[config.mk]
export PLATFORM = ihp-sg13g2
export DESIGN_NAME = tdm_demux14
export DESIGN_NICKNAME = d
export VERILOG_FILES = /design/src/rtl/tdm_demux14.sv
export SDC_FILE = /design/constraint.sdc
export NUM_CORES = 1
export LEC_CHECK = 0
export ABC_CLOCK_PERIOD_IN_PS = 2200
export BUFFER_PORTS_ARGS = -buffer_cell sg13g2_buf_2
export CORE_AREA = 20 20 83 86
export DETAILED_ROUTE_END_ITERATION = 8
export DIE_AREA = 0 0 103 106
export HOLD_SLACK_MARGIN = 0.1
export PLACE_DENSITY = 0.51
export SLEW_MARGIN = 5
export SYNTH_ARGS = -nofsm -noshare
export SYNTH_HDL_FRONTEND = slang
export SYNTH_SLANG_ARGS = --single-unit
[constraint.sdc]
create_clock -name clk -period 2.2 [get_ports clk]
set_clock_uncertainty 0.15 [all_clocks]
set_input_delay 0.11 -clock clk [delete_from_list [all_inputs] [get_ports clk]]
set_output_delay 0.11 -clock clk [all_outputs]
set_load 0.01 [all_outputs]
[src/rtl/tdm_demux14.sv]
// TDM demultiplexer: 4 slots of W bits per frame into frame-atomic registered outputs.
// Optional TDM_DEMUX14_PARITY_EN adds a fifth even-parity slot and the perr flag.
module tdm_demux14 #(
  parameter int W = 1
) (
  input  logic         clk,
  input  logic         rst,
  input  logic         en,
  input  logic [W-1:0] din,
  input  logic         fsync,
  output logic [W-1:0] o0,
  output logic [W-1:0] o1,
  output logic [W-1:0] o2,
  output logic [W-1:0] o3,
  output logic         valid,
  output logic         s1,
  output logic         s0,
  output logic         locked,
  output logic         sync_err,
  output logic         perr
);

`ifdef TDM_DEMUX14_PARITY_EN
  localparam int         NSH  = 4;
  localparam logic [2:0] LAST = 3'd4;
`else
  localparam int         NSH  = 3;
  localparam logic [2:0] LAST = 3'd3;
`endif

  typedef enum logic {HUNT, RUN} state_t;

  state_t       st_q, st_d;
  logic [2:0]   idx_q, idx_d;
  logic [W-1:0] sh_q [NSH];
  logic [W-1:0] sh_d [NSH];
  logic [W-1:0] o_q  [4];
  logic [W-1:0] o_d  [4];
  logic         valid_q, valid_d;
  logic         serr_q, serr_d;
`ifdef TDM_DEMUX14_PARITY_EN
  logic         perr_q, perr_d;
`endif

  always_comb begin
    st_d    = st_q;
    idx_d   = idx_q;
    sh_d    = sh_q;
    o_d     = o_q;
    valid_d = 1'b0;
    serr_d  = 1'b0;
`ifdef TDM_DEMUX14_PARITY_EN
    perr_d  = 1'b0;
`endif
    if (en) begin
      // fsync anywhere but slot 0 restarts the frame
      if (fsync && (st_q == HUNT || idx_q != 3'd0)) begin
        sh_d[0] = din;
        idx_d   = 3'd1;
        st_d    = RUN;
        serr_d  = (st_q == RUN);
      end else if (st_q == RUN) begin
        if (idx_q == LAST) begin
          idx_d   = 3'd0;
          valid_d = 1'b1;
          o_d[0]  = sh_q[0];
          o_d[1]  = sh_q[1];
          o_d[2]  = sh_q[2];
`ifdef TDM_DEMUX14_PARITY_EN
          o_d[3]  = sh_q[3];
          perr_d  = ^{sh_q[0], sh_q[1], sh_q[2], sh_q[3], din[0]};
`else
          o_d[3]  = din;
`endif
        end else begin
          for (int k = 0; k < NSH; k++) begin
            if (idx_q == 3'(k)) sh_d[k] = din;
          end
          idx_d = idx_q + 3'd1;
        end
      end
    end
  end

  always_ff @(posedge clk) begin
    if (rst) begin
      st_q    <= HUNT;
      idx_q   <= 3'd0;
      valid_q <= 1'b0;
      serr_q  <= 1'b0;
      for (int k = 0; k < NSH; k++) sh_q[k] <= '0;
      for (int k = 0; k < 4; k++) o_q[k] <= '0;
`ifdef TDM_DEMUX14_PARITY_EN
      perr_q  <= 1'b0;
`endif
    end else begin
      st_q    <= st_d;
      idx_q   <= idx_d;
      valid_q <= valid_d;
      serr_q  <= serr_d;
      sh_q    <= sh_d;
      o_q     <= o_d;
`ifdef TDM_DEMUX14_PARITY_EN
      perr_q  <= perr_d;
`endif
    end
  end

  assign o0       = o_q[0];
  assign o1       = o_q[1];
  assign o2       = o_q[2];
  assign o3       = o_q[3];
  assign valid    = valid_q;
  assign sync_err = serr_q;
  assign s1       = idx_q[1];
  assign s0       = idx_q[0];
  assign locked   = (st_q == RUN);
`ifdef TDM_DEMUX14_PARITY_EN
  assign perr     = perr_q;
`else
  assign perr     = 1'b0;
`endif

endmodule

==> flow_summary.yaml, run 1 <==
cts:
  clock-root-buffer: "buf_2"
  cts_buffer_depth: 2
  post-cts-setup-buffers: 0
  clk_latency_ns: 0.17
  cts_tree: "built"
  clk_pin_slew_ns: 0.08
  htree_levels: 1
  clock-sinks: 13
  cts_buffers: 3
worst_hold_path:
  min_path_type: "flop to flop"
die:
  core_mm2: 0.003774
  die_x_um: 103
  io_pins: 15
  well_tap_count: 0
  die_h_um: 106
  die_area_mm2: 0.01092
  initial_core_util_pct: 29.66
  rows: 16
routing:
  avgRoutedWirePerCell_um: 18.75
  first_iter_violations: 26
  metal2_length_um: 897
  dr.pass1.iters: 2
  viasPerCell: 5.172
  drt-total-wl_um: 1856
  top_layer: "Metal4"
  drc: 0
  dr_wl_metal3_um: 956
  vias: 512
  detail-route-antenna-nets: 0
  dr_wl_metal4_um: 2
logic_synthesis:
  ys_seq_area_share_pct: 56.89
  synthDistinctLibCells: 20
  syn-cell-area_mm2: 0.001119
  synthCells: 64
  yosysWarnings: 1
  postSynthAreaPerCell_um2: 17.49
  ys_ff_latch: 13
setup_path:
  endpoint_kind: "flop"
  crit_arrival_ns: 1.16
  required_ns: 2.11
  crit_path_start_kind: "primary input"
  path_max_fanout: 8
  path_class: "primary input to flop"
cells_and_area:
  area.growth.synth_to_final_pct: 29.17
  nNetsFinal: 105
  n_antenna_cell: 0
  drive_gt1_share_pct: 19.19
sta:
  fmax_ghz: 0.7959
  hold_viol: 0
  setup_tns_ns: 0
  rsz0062_at_grt: "false"
  timing.final.crit_share_pct: 57.11
  slew_viol_final: 0
  layout_setup_ws_ns: 0.9435
  drv_fanout: 0
  worstMarginPinSlew_ns: 0.1638
  finalCriticalPeriod_ns: 1.256
  finalSetupViolations: 0
  slew_headroom_pct: 93.47
placement:
  post-place-ws_ns: 1.107
  io_buffers: 13
  gp_congestion: 0.5064
  hpwl_um: 1505
power_and_ir_drop:
  switching_power_uw: 66.70
  power.density_mw_per_mm2: 297.0
  power_frac_comb_pct: 6.8
  p_int_uw: 362.7
  ir_drop_mv: 1.608
  clkPwrFrac_pct: 17.9
  p_leak_uw: 0.1491
  p_seq_share_pct: 75.3
  p_sw_share_pct: 15.53
global_routing:
  grt_pass1_wl_um: 3038
  grtUsageTotal_pct: 2.591
  grt_pass1_vias: 543
  antenna_found_initial: 0
  overflow: 0
  grt_max_degree: 9
job:
  maxCapViolCount: 0
outcome:
  outcome: "finished clean"
-- registers in the layout (all words and copies together), names as in the netlist --
name	count
o2	1
valid	1
locked	1
sync_err	1
idx_q	3
o1	1
sh_q	3
o0	1
o3	1
-- timing repair --
item                                   CTS  global route
endpoints found under the hold margin   13             0
gates resized for setup                  0             0
hold buffers                             5             0
-- power by group through the flow --
stage          clock, uW  sequential (uW)  combinational (uW)
5_1_grt             90.2              323                32.1
3_3_place_gp           0              330                23.8
2_1_floorplan          0              331                12.8
4_1_cts             82.1              323                29.0
6_report            76.9              324                29.0
3_5_place_dp           0              331                23.6
-- per-layer routing --
metal | up-vias | GRT usage (%)
Metal3 | 2 | 4.806
Metal4 | 0 | 0
Metal2 | 227 | 5.655
Metal5 | - | 0
Metal1 | 283 | -
-- layout by cell type (no fill, tap or decap), drive strengths merged --
master and count:
dlygate4sd3 5, inv 6, o21ai 4, buf 18, tiehi 13, nor2b 1
nor4 4, nand2 6, nor3 2, a221oi 1, and3 1, nand2b 6
a21oi 8, nor2 3, dfrbpq 13, nand3b 1, and2 4, tielo 1
mux2 2
-- worst max-delay path, cell delays in order --
cell	delay, ns
dlygate4sd3_1	0.36
buf_2	0.10
nand2b_2	0.15
nor4_2	0.12
buf_1	0.17
nand2b_1	0.10
a21oi_1	0.06
-- metrics by stage --
step           instances  instance area, um2  total power [uW]  utilization [%]  hold slack, ns
5_1_grt               99                1446             444.8            38.32          0.1768
3_5_place_dp          90                1332             354.2            35.29          0.1125
6_report              99                1446             429.5            38.32          0.1544
4_1_cts               99                1446             434.0            38.32          0.1591
3_3_place_gp          90                1332             354.2            35.29          0.1122
2_1_floorplan         76                1207             343.5                -         0.01272
-- cell type report --
cell class                 count  area (um2)
fill                         253        2328
sequential                    13       636.9
multi-input combinational     43       433.6
timing repair buffer          20       214.1
tie                           14       101.6
clock buffer                   3       27.22
inverter                       5       27.22
clock inverter                 1       5.443
-- cells by family after synthesis --
group	Yosys count	share of synthesized area (%)
and+or+nand+nor	28	24.47
DFF	13	56.89
other	2	1.297
muxes	2	3.241
AOI/OAI and AO/OA	13	11.02
buffers and inverters	6	3.079
-- cells in the mapped netlist --
| cell | count | area, um2 |
|---|---|---|
| a21oi_1 | 8 | 72.58 |
| a221oi_1 | 1 | 14.52 |
| and2_1 | 4 | 36.29 |
| and3_1 | 1 | 12.70 |
| buf_1 | 1 | 7.258 |
| dfrbpq_1 | 13 | 636.9 |
| inv_1 | 5 | 27.22 |
| mux2_1 | 2 | 36.29 |
| nand2_1 | 6 | 43.55 |
| nand2b_1 | 4 | 36.29 |
| nand2b_2 | 2 | 29.03 |
| nand3b_1 | 1 | 12.70 |
| nor2_1 | 3 | 21.77 |
| nor2b_1 | 1 | 9.072 |
| nor3_1 | 2 | 18.14 |
| nor4_1 | 3 | 32.66 |
| nor4_2 | 1 | 21.77 |
| o21ai_1 | 4 | 36.29 |
| tiehi | 1 | 7.258 |
| tielo | 1 | 7.258 |
-- path summary, 6_finish.rpt --
check | start | end | slack, ns | cells past startpoint
max | fsync | o1$_SDFFE_PP0P_ | 0.94 | 7
min | idx_q[2]$_SDFFE_PP0P_ | idx_q[2]$_SDFFE_PP0P_ | 0.15 | 1
max reg2reg | idx_q[1]$_SDFFE_PP0P_ | o1$_SDFFE_PP0P_ | 1.09 | 5
min reg2reg | idx_q[2]$_SDFFE_PP0P_ | idx_q[2]$_SDFFE_PP0P_ | 0.15 | 1
Power figures use the tool's default switching activity.
==> inputs of run 2 (changes only) <==
- ABC_CLOCK_PERIOD_IN_PS: 2200 -> 1100
- PLACE_DENSITY: 0.51 -> 0.53
- clock period: 2.2 -> 1.1 ns (I/O delays scaled with it)
==> run 2 against run 1 <==
Sequential power is 100% higher. Die area did not move. The flow now finishes with violations (negative hold slack). Wire length up 21%. Highest routed layer unchanged. Worst hold slack got worse by 0.21 ns. Core utilization is 1.6 points higher. Total power increased by 100%. Cell count increased by 4.0%. Setup slack worse by 0.90 ns. First-iteration DRC count up 38%. Sequential cell count stayed put. Critical path depth shrank 2.
==> flow_summary.yaml, run 2 (synthesis gave the netlist of run 1 again) <==
outcome:
  outcome: "complete, but fails checks"
  violations: "negative hold slack"
setup_path:
  crit_path_start_kind: "flop"
  path_max_fanout: 8
  r2r_slack_ns: 0.04
  worstReg2RegEnd: "o2$_SDFFE_PP0P_"
  required_ns: 1.00
  path_class: "flop to flop"
  endpoint_kind: "flop"
  r2r-start: "idx_q[2]$_SDFFE_PP0P_"
  crit_path_end: "o2$_SDFFE_PP0P_"
  crit_arrival_ns: 0.96
  reg2regPathDepth: 5
  worstSetupStartpoint: "idx_q[2]$_SDFFE_PP0P_"
sta:
  hold_viol: 2
  timing.final.crit_share_pct: 96.06
  drv_fanout: 0
  fmax_ghz: 0.9464
  finalCriticalPeriod_ns: 1.057
  worstMarginPinSlew_ns: 0.1647
  finalSetupViolations: 0
  rsz0062_at_grt: "false"
  setup_tns_ns: 0
  slew_viol_final: 0
  hold_slack_ns: -0.05247
  slew_headroom_pct: 93.43
cts:
  clk_latency_ns: 0.18
  cts_buffer_depth: 2
  clock-sinks: 13
  htree_levels: 1
  clock-root-buffer: "buf_2"
  cts_tree: "built"
  clk_pin_slew_ns: 0.08
  cts_buffers: 3
cells_and_area:
  mostFrequentLayoutCells: "buf_2, tiehi, dfrbpq_1"
  drive_gt1_share_pct: 25.24
  design_area_mm2: 0.001508
  nNetsFinal: 109
  reg_top3: "idx_q: 3 flops, sh_q: 3 flops"
  n_antenna_cell: 0
  layout_commonest_cell: "buf_2"
  area.growth.synth_to_final_pct: 34.68
routing:
  drt-total-wl_um: 2250
  viasPerCell: 5.252
  first_iter_violations: 36
  detail-route-antenna-nets: 0
  dr_wl_metal4_um: 52
  metal2_length_um: 1203
  dr.pass1.iters: 4
  dr_wl_metal3_um: 994
  drc: 0
  avgRoutedWirePerCell_um: 21.84
  vias: 541
die:
  rows: 16
  io_pins: 15
  die_area_mm2: 0.01092
  initial_core_util_pct: 29.66
  die_h_um: 106
  core_mm2: 0.003774
  well_tap_count: 0
  die_x_um: 103
worst_hold_path:
  min_path_type: "primary input to flop"
  hold_start: "en"
job:
  maxCapViolCount: 0
global_routing:
  grt_pass1_vias: 520
  grt_pass1_wl_um: 3218
  overflow: 0
  grtUsageTotal_pct: 2.765
  grt_max_degree: 9
  antenna_found_initial: 0
placement:
  io_buffers: 13
  placed_cell_area_mm2: 0.001341
  gp_congestion: 0.5219
  hpwl_um: 1566
power_and_ir_drop:
  ir_drop_mv: 3.160
  p_leak_uw: 0.1448
  clkPwrFrac_pct: 18.2
  power_frac_comb_pct: 7.8
  p_seq_share_pct: 74.0
  total_power_uw: 873.6
  power.density_mw_per_mm2: 579.4
  switching_power_uw: 143.7
  p_sw_share_pct: 16.45
  p_int_uw: 729.8
-- run 2: cell types whose count changed in the layout (fill, tap and decap cells not counted), sizes merged --
cell,before,now
buf,18,21
dlygate4sd3,5,6
-- run 2: power groups by stage --
stage | combinational [uW] | sequential, uW | clock (uW)
5_1_grt | 74.3 | 646 | 177
4_1_cts | 57.5 | 645 | 162
2_1_floorplan | 25.7 | 661 | 0
6_report | 67.8 | 647 | 159
3_3_place_gp | 50.0 | 660 | 0
3_5_place_dp | 50.3 | 660 | 0
-- run 2: cell type report --
class	instances	area (um2)
clock inverter	1	5.443
inverter	5	30.84
sequential	13	640.5
timing repair buffer	24	254.0
tie	14	101.6
multi-input combinational	43	448.2
fill	258	2266
clock buffer	3	27.22
-- run 2: worst min-delay path by stage --
stage / to / depth (start not counted)
3_5_place_dp: o2$_SDFFE_PP0P_ / 2
3_3_place_gp: o2$_SDFFE_PP0P_ / 2
6_report: sh_q[2]$_SDFFE_PP0P_ / 3
2_1_floorplan: locked$_SDFFE_PP0P_ / 1
5_1_grt: sh_q[2]$_SDFFE_PP0P_ / 3
4_1_cts: idx_q[0]$_SDFFE_PP0P_ / 3
-- run 2: timing repair --
action	4_1_cts	5_1_grt
hold buffers	3	3
endpoints found under the hold margin	13	4
setup endpoints to repair	0	7
resized for setup	0	6
setup buffers	0	2
-- run 2: routing by layer --
metal   global-route usage [%]  share of wire [%]  vias to the layer above
Metal1                       -                  -                      290
Metal2                   6.759                 53                      236
Metal3                   4.608                 44                       15
Metal4                       0                2.3                        0
Metal5                       0                  0                        -
-- run 2: metrics by stage --
| step | util (%) | setup slack, ns | std cells |
|---|---|---|---|
| after CTS | 37.69 | 0.0003113 | 98 |
| after detailed placement | 35.53 | 0.03199 | 91 |
| after floorplan | - | 0.07843 | 76 |
| final | 39.95 | 0.04332 | 103 |
| after global routing | 39.95 | 0.0007568 | 103 |
| after global placement | 35.53 | 0.03702 | 91 |
-- run 2: worst max-delay path, stage by stage, from the launching register on --
cell and delay (ns):
dfrbpq_1 0.21, nand2b_2 0.14, nor4_2 0.13, buf_2 0.15, nand2_1 0.07, a21oi_1 0.07
==> inputs of run 3 (changes only) <==
- ABC_AREA: unset -> 1
- CTS_CLUSTER_SIZE: unset -> 7
- PLACE_DENSITY: 0.53 -> 0.55
==> run 3 against run 2 <==
The run now ends clean. Wire length down 15%. Total power grew 0.34%. Core utilization grew 1.8 points. Non-clock buffer count unchanged. Clock power shrank 6%. Die area unchanged. Fmax rose by 2.0%. First-iteration DRC count fell by 25%. Synthesized cell count is 23% higher. Largest power group unchanged.
==> flow_summary.yaml, run 3 <==
setup_path:
  r2r-start: "locked$_SDFFE_PP0P_"
  worstReg2RegEnd: "idx_q[1]$_SDFFE_PP0P_"
  crit_path_end: "o2$_SDFFE_PP0P_"
  critPathTopFamily: "buffers and inverters"
  worstPathCellList: "dlygate4sd3_1, buf_2, nand2_1, a21oi_2, nand2_2, inv_4, nor2_2, nor3_2"
  r2r_slack_ns: 0.08
  crit_arrival_ns: 0.93
  worstSetupStartpoint: "en"
  path_class: "primary input to flop"
  required_ns: 1.00
  path_max_fanout: 6
  reg2regPathDepth: 8
  endpoint_kind: "flop"
  crit_path_start_kind: "primary input"
  critical_path.max_stage_delay_ns: 0.34
  slowest_stage: "dlygate4sd3_1"
  timing.critical_path.buf_inv: 3
  cp_num_cells: 8
power_and_ir_drop:
  total_power_uw: 876.6
  p_leak_uw: 0.1422
  power.density_mw_per_mm2: 556.6
  p_int_uw: 736.8
  p_sw_share_pct: 15.93
  switching_power_uw: 139.6
  clkPwrFrac_pct: 17.0
  p_seq_share_pct: 74.5
  ir_drop_mv: 2.791
  power_frac_comb_pct: 8.6
worst_hold_path:
  min_path_type: "flop to flop"
sta:
  finalSetupViolations: 0
  fmax_ghz: 0.9656
  slew_viol_final: 0
  timing.final.crit_share_pct: 94.15
  finalCriticalPeriod_ns: 1.036
  slew_headroom_pct: 92.53
  setup_tns_ns: 0
  drv_fanout: 0
  hold_viol: 0
  layout_setup_ws_ns: 0.06435
  worstMarginPinSlew_ns: 0.1873
  rsz0062_at_grt: "true"
logic_synthesis:
  synth_mux_area_share_pct: 0
  ys_ff_latch: 13
  synth_top_area_share_pct: 52.23
  synth_comb_area_leader: "simple AND/OR/NAND/NOR gates"
  synthXorXnorAreaFrac_pct: 0
  synth_common_cells: "nor2_1, dfrbpq_1, inv_1"
  synthDistinctLibCells: 20
  synthCells: 79
  synth_most_common_cell: "nor2_1"
  yosys.area_share.simple_pct: 34.23
  ys_seq_area_share_pct: 52.23
  yosysWarnings: 1
  synth_ff_type: "dfrbpq_1"
  synth_area_leaders: "dfrbpq_1, nor2_1, nor3_2"
  syn-cell-area_mm2: 0.001219
  postSynthAreaPerCell_um2: 15.43
  synth_compound_area_share_pct: 5.357
  synth_top_area_cell: "dfrbpq_1"
routing:
  detail-route-antenna-nets: 0
  avgRoutedWirePerCell_um: 16.26
  drt-total-wl_um: 1903
  viasPerCell: 4.573
  first_iter_violations: 27
  dr.pass1.iters: 4
  vias: 535
  drc: 0
die:
  die_x_um: 103
  io_pins: 15
  well_tap_count: 0
  die_h_um: 106
  die_area_mm2: 0.01092
  rows: 16
  core_mm2: 0.003774
  initial_core_util_pct: 32.31
cells_and_area:
  area.growth.synth_to_final_pct: 29.17
  fin_cells: 117
  n_antenna_cell: 0
  layout_commonest_cell: "buf_2"
  drive_gt1_share_pct: 29.91
  nNetsFinal: 123
  reg_top3: "idx_q: 3 flops, sh_q: 3 flops"
  mostFrequentLayoutCells: "buf_2, tiehi, dfrbpq_1"
  nFillCells: 252
cts:
  clk_latency_ns: 0.17
  cts_tree: "built"
  cts_buffers: 3
  clk_pin_slew_ns: 0.07
  clock-sinks: 13
  clock-root-buffer: "buf_2"
  htree_levels: 1
  cts_buffer_depth: 2
placement:
  gp_congestion: 0.4755
  dp.cells: 105
  io_buffers: 13
  post-place-ws_ns: 0.06286
  hpwl_um: 1550
job:
  maxCapViolCount: 0
global_routing:
  antenna_found_initial: 0
  grt_pass1_vias: 567
  overflow: 0
  grt_pass1_wl_um: 3067
  grt_max_degree: 9
  grtUsageTotal_pct: 2.649
outcome:
  outcome: "finished clean"
## run 3: cell count changes after synthesis, moves of 3 or more
cell	before	now
a21oi_1	8	3
nand2b_1	4	1
and2_1	4	1
nand2_2	0	3
nand4_1	0	4
nor2b_1	1	5
nor3_2	0	4
nor4_1	3	0
o21ai_1	4	1
nor2_2	0	3
nor2_1	3	14
inv_1	5	9
## run 3: layout make-up
class	instances	area, um2	area share [%]
clock buffer	3	27.22	1.728
clock inverter	1	5.443	0.3456
inverter	11	70.76	4.493
multi-input combinational	51	497.1	31.57
sequential	13	638.7	40.55
tie	14	101.6	6.452
timing repair buffer	24	234.1	14.86
## run 3: repair_timing
item                       CTS  global route
setup buffers                0             4
hold buffers                 4             0
setup endpoints to repair    0             6
hold endpoints to repair    13             0
resized for setup            0             5
## run 3: tightest hold or removal path, stage by stage (launching register included)
cell and delay, ns:
dfrbpq_1 0.20, nor2_2 0.06, nor3_2 0.03
## run 3: cells by family after synthesis
| family | count (synthesis) |
|---|---|
| AO/OA/AOI/OAI | 6 |
| other | 2 |
| AND/OR/NAND/NOR | 45 |
| flip-flops | 13 |
| buffers and inverters | 13 |
## run 3: worst min path at each step
stage | endpoint | slack (ns) | startpoint | depth (start not counted)
2_1_floorplan | sync_err$_SDFF_PP0_ | 0.02 | fsync | 2
3_3_place_gp | sync_err$_SDFF_PP0_ | 0.13 | en | 3
3_5_place_dp | o3$_SDFFE_PP0P_ | 0.13 | din | 3
4_1_cts | sh_q[2]$_SDFFE_PP0P_ | 0.18 | sh_q[2]$_SDFFE_PP0P_ | 2
5_1_grt | o1$_SDFFE_PP0P_ | 0.19 | o1$_SDFFE_PP0P_ | 2
6_report | o1$_SDFFE_PP0P_ | 0.17 | o1$_SDFFE_PP0P_ | 2
## run 3: metrics by stage
| step | instance area (um2) | util, % | hold WS, ns |
|---|---|---|---|
| 3_3_place_gp | 1432 | 37.93 | 0.1279 |
| 3_5_place_dp | 1432 | 37.93 | 0.1271 |
| 6_report | 1575 | 41.73 | 0.1670 |
| 5_1_grt | 1575 | 41.73 | 0.1892 |
| 2_1_floorplan | 1306 | - | 0.01743 |
| 4_1_cts | 1530 | 40.53 | 0.1819 |
## run 3: routing by layer
metal	share of wire [%]	vias up	wire [um]	track usage, %
Metal3	49	2	932	4.707
Metal2	51	213	965	6.069
Metal1	-	320	-	-
Metal5	0	-	0	0
Metal4	0.26	0	5	0
## run 3: power groups by stage
stage	Clock, uW	Sequential [uW]	Combinational [uW]
after global placement	0	665	63.0
after global routing	177	650	84.4
after floorplan	0	668	39.0
after CTS	162	650	71.9
final	149	653	75.0
after detailed placement	0	665	63.2
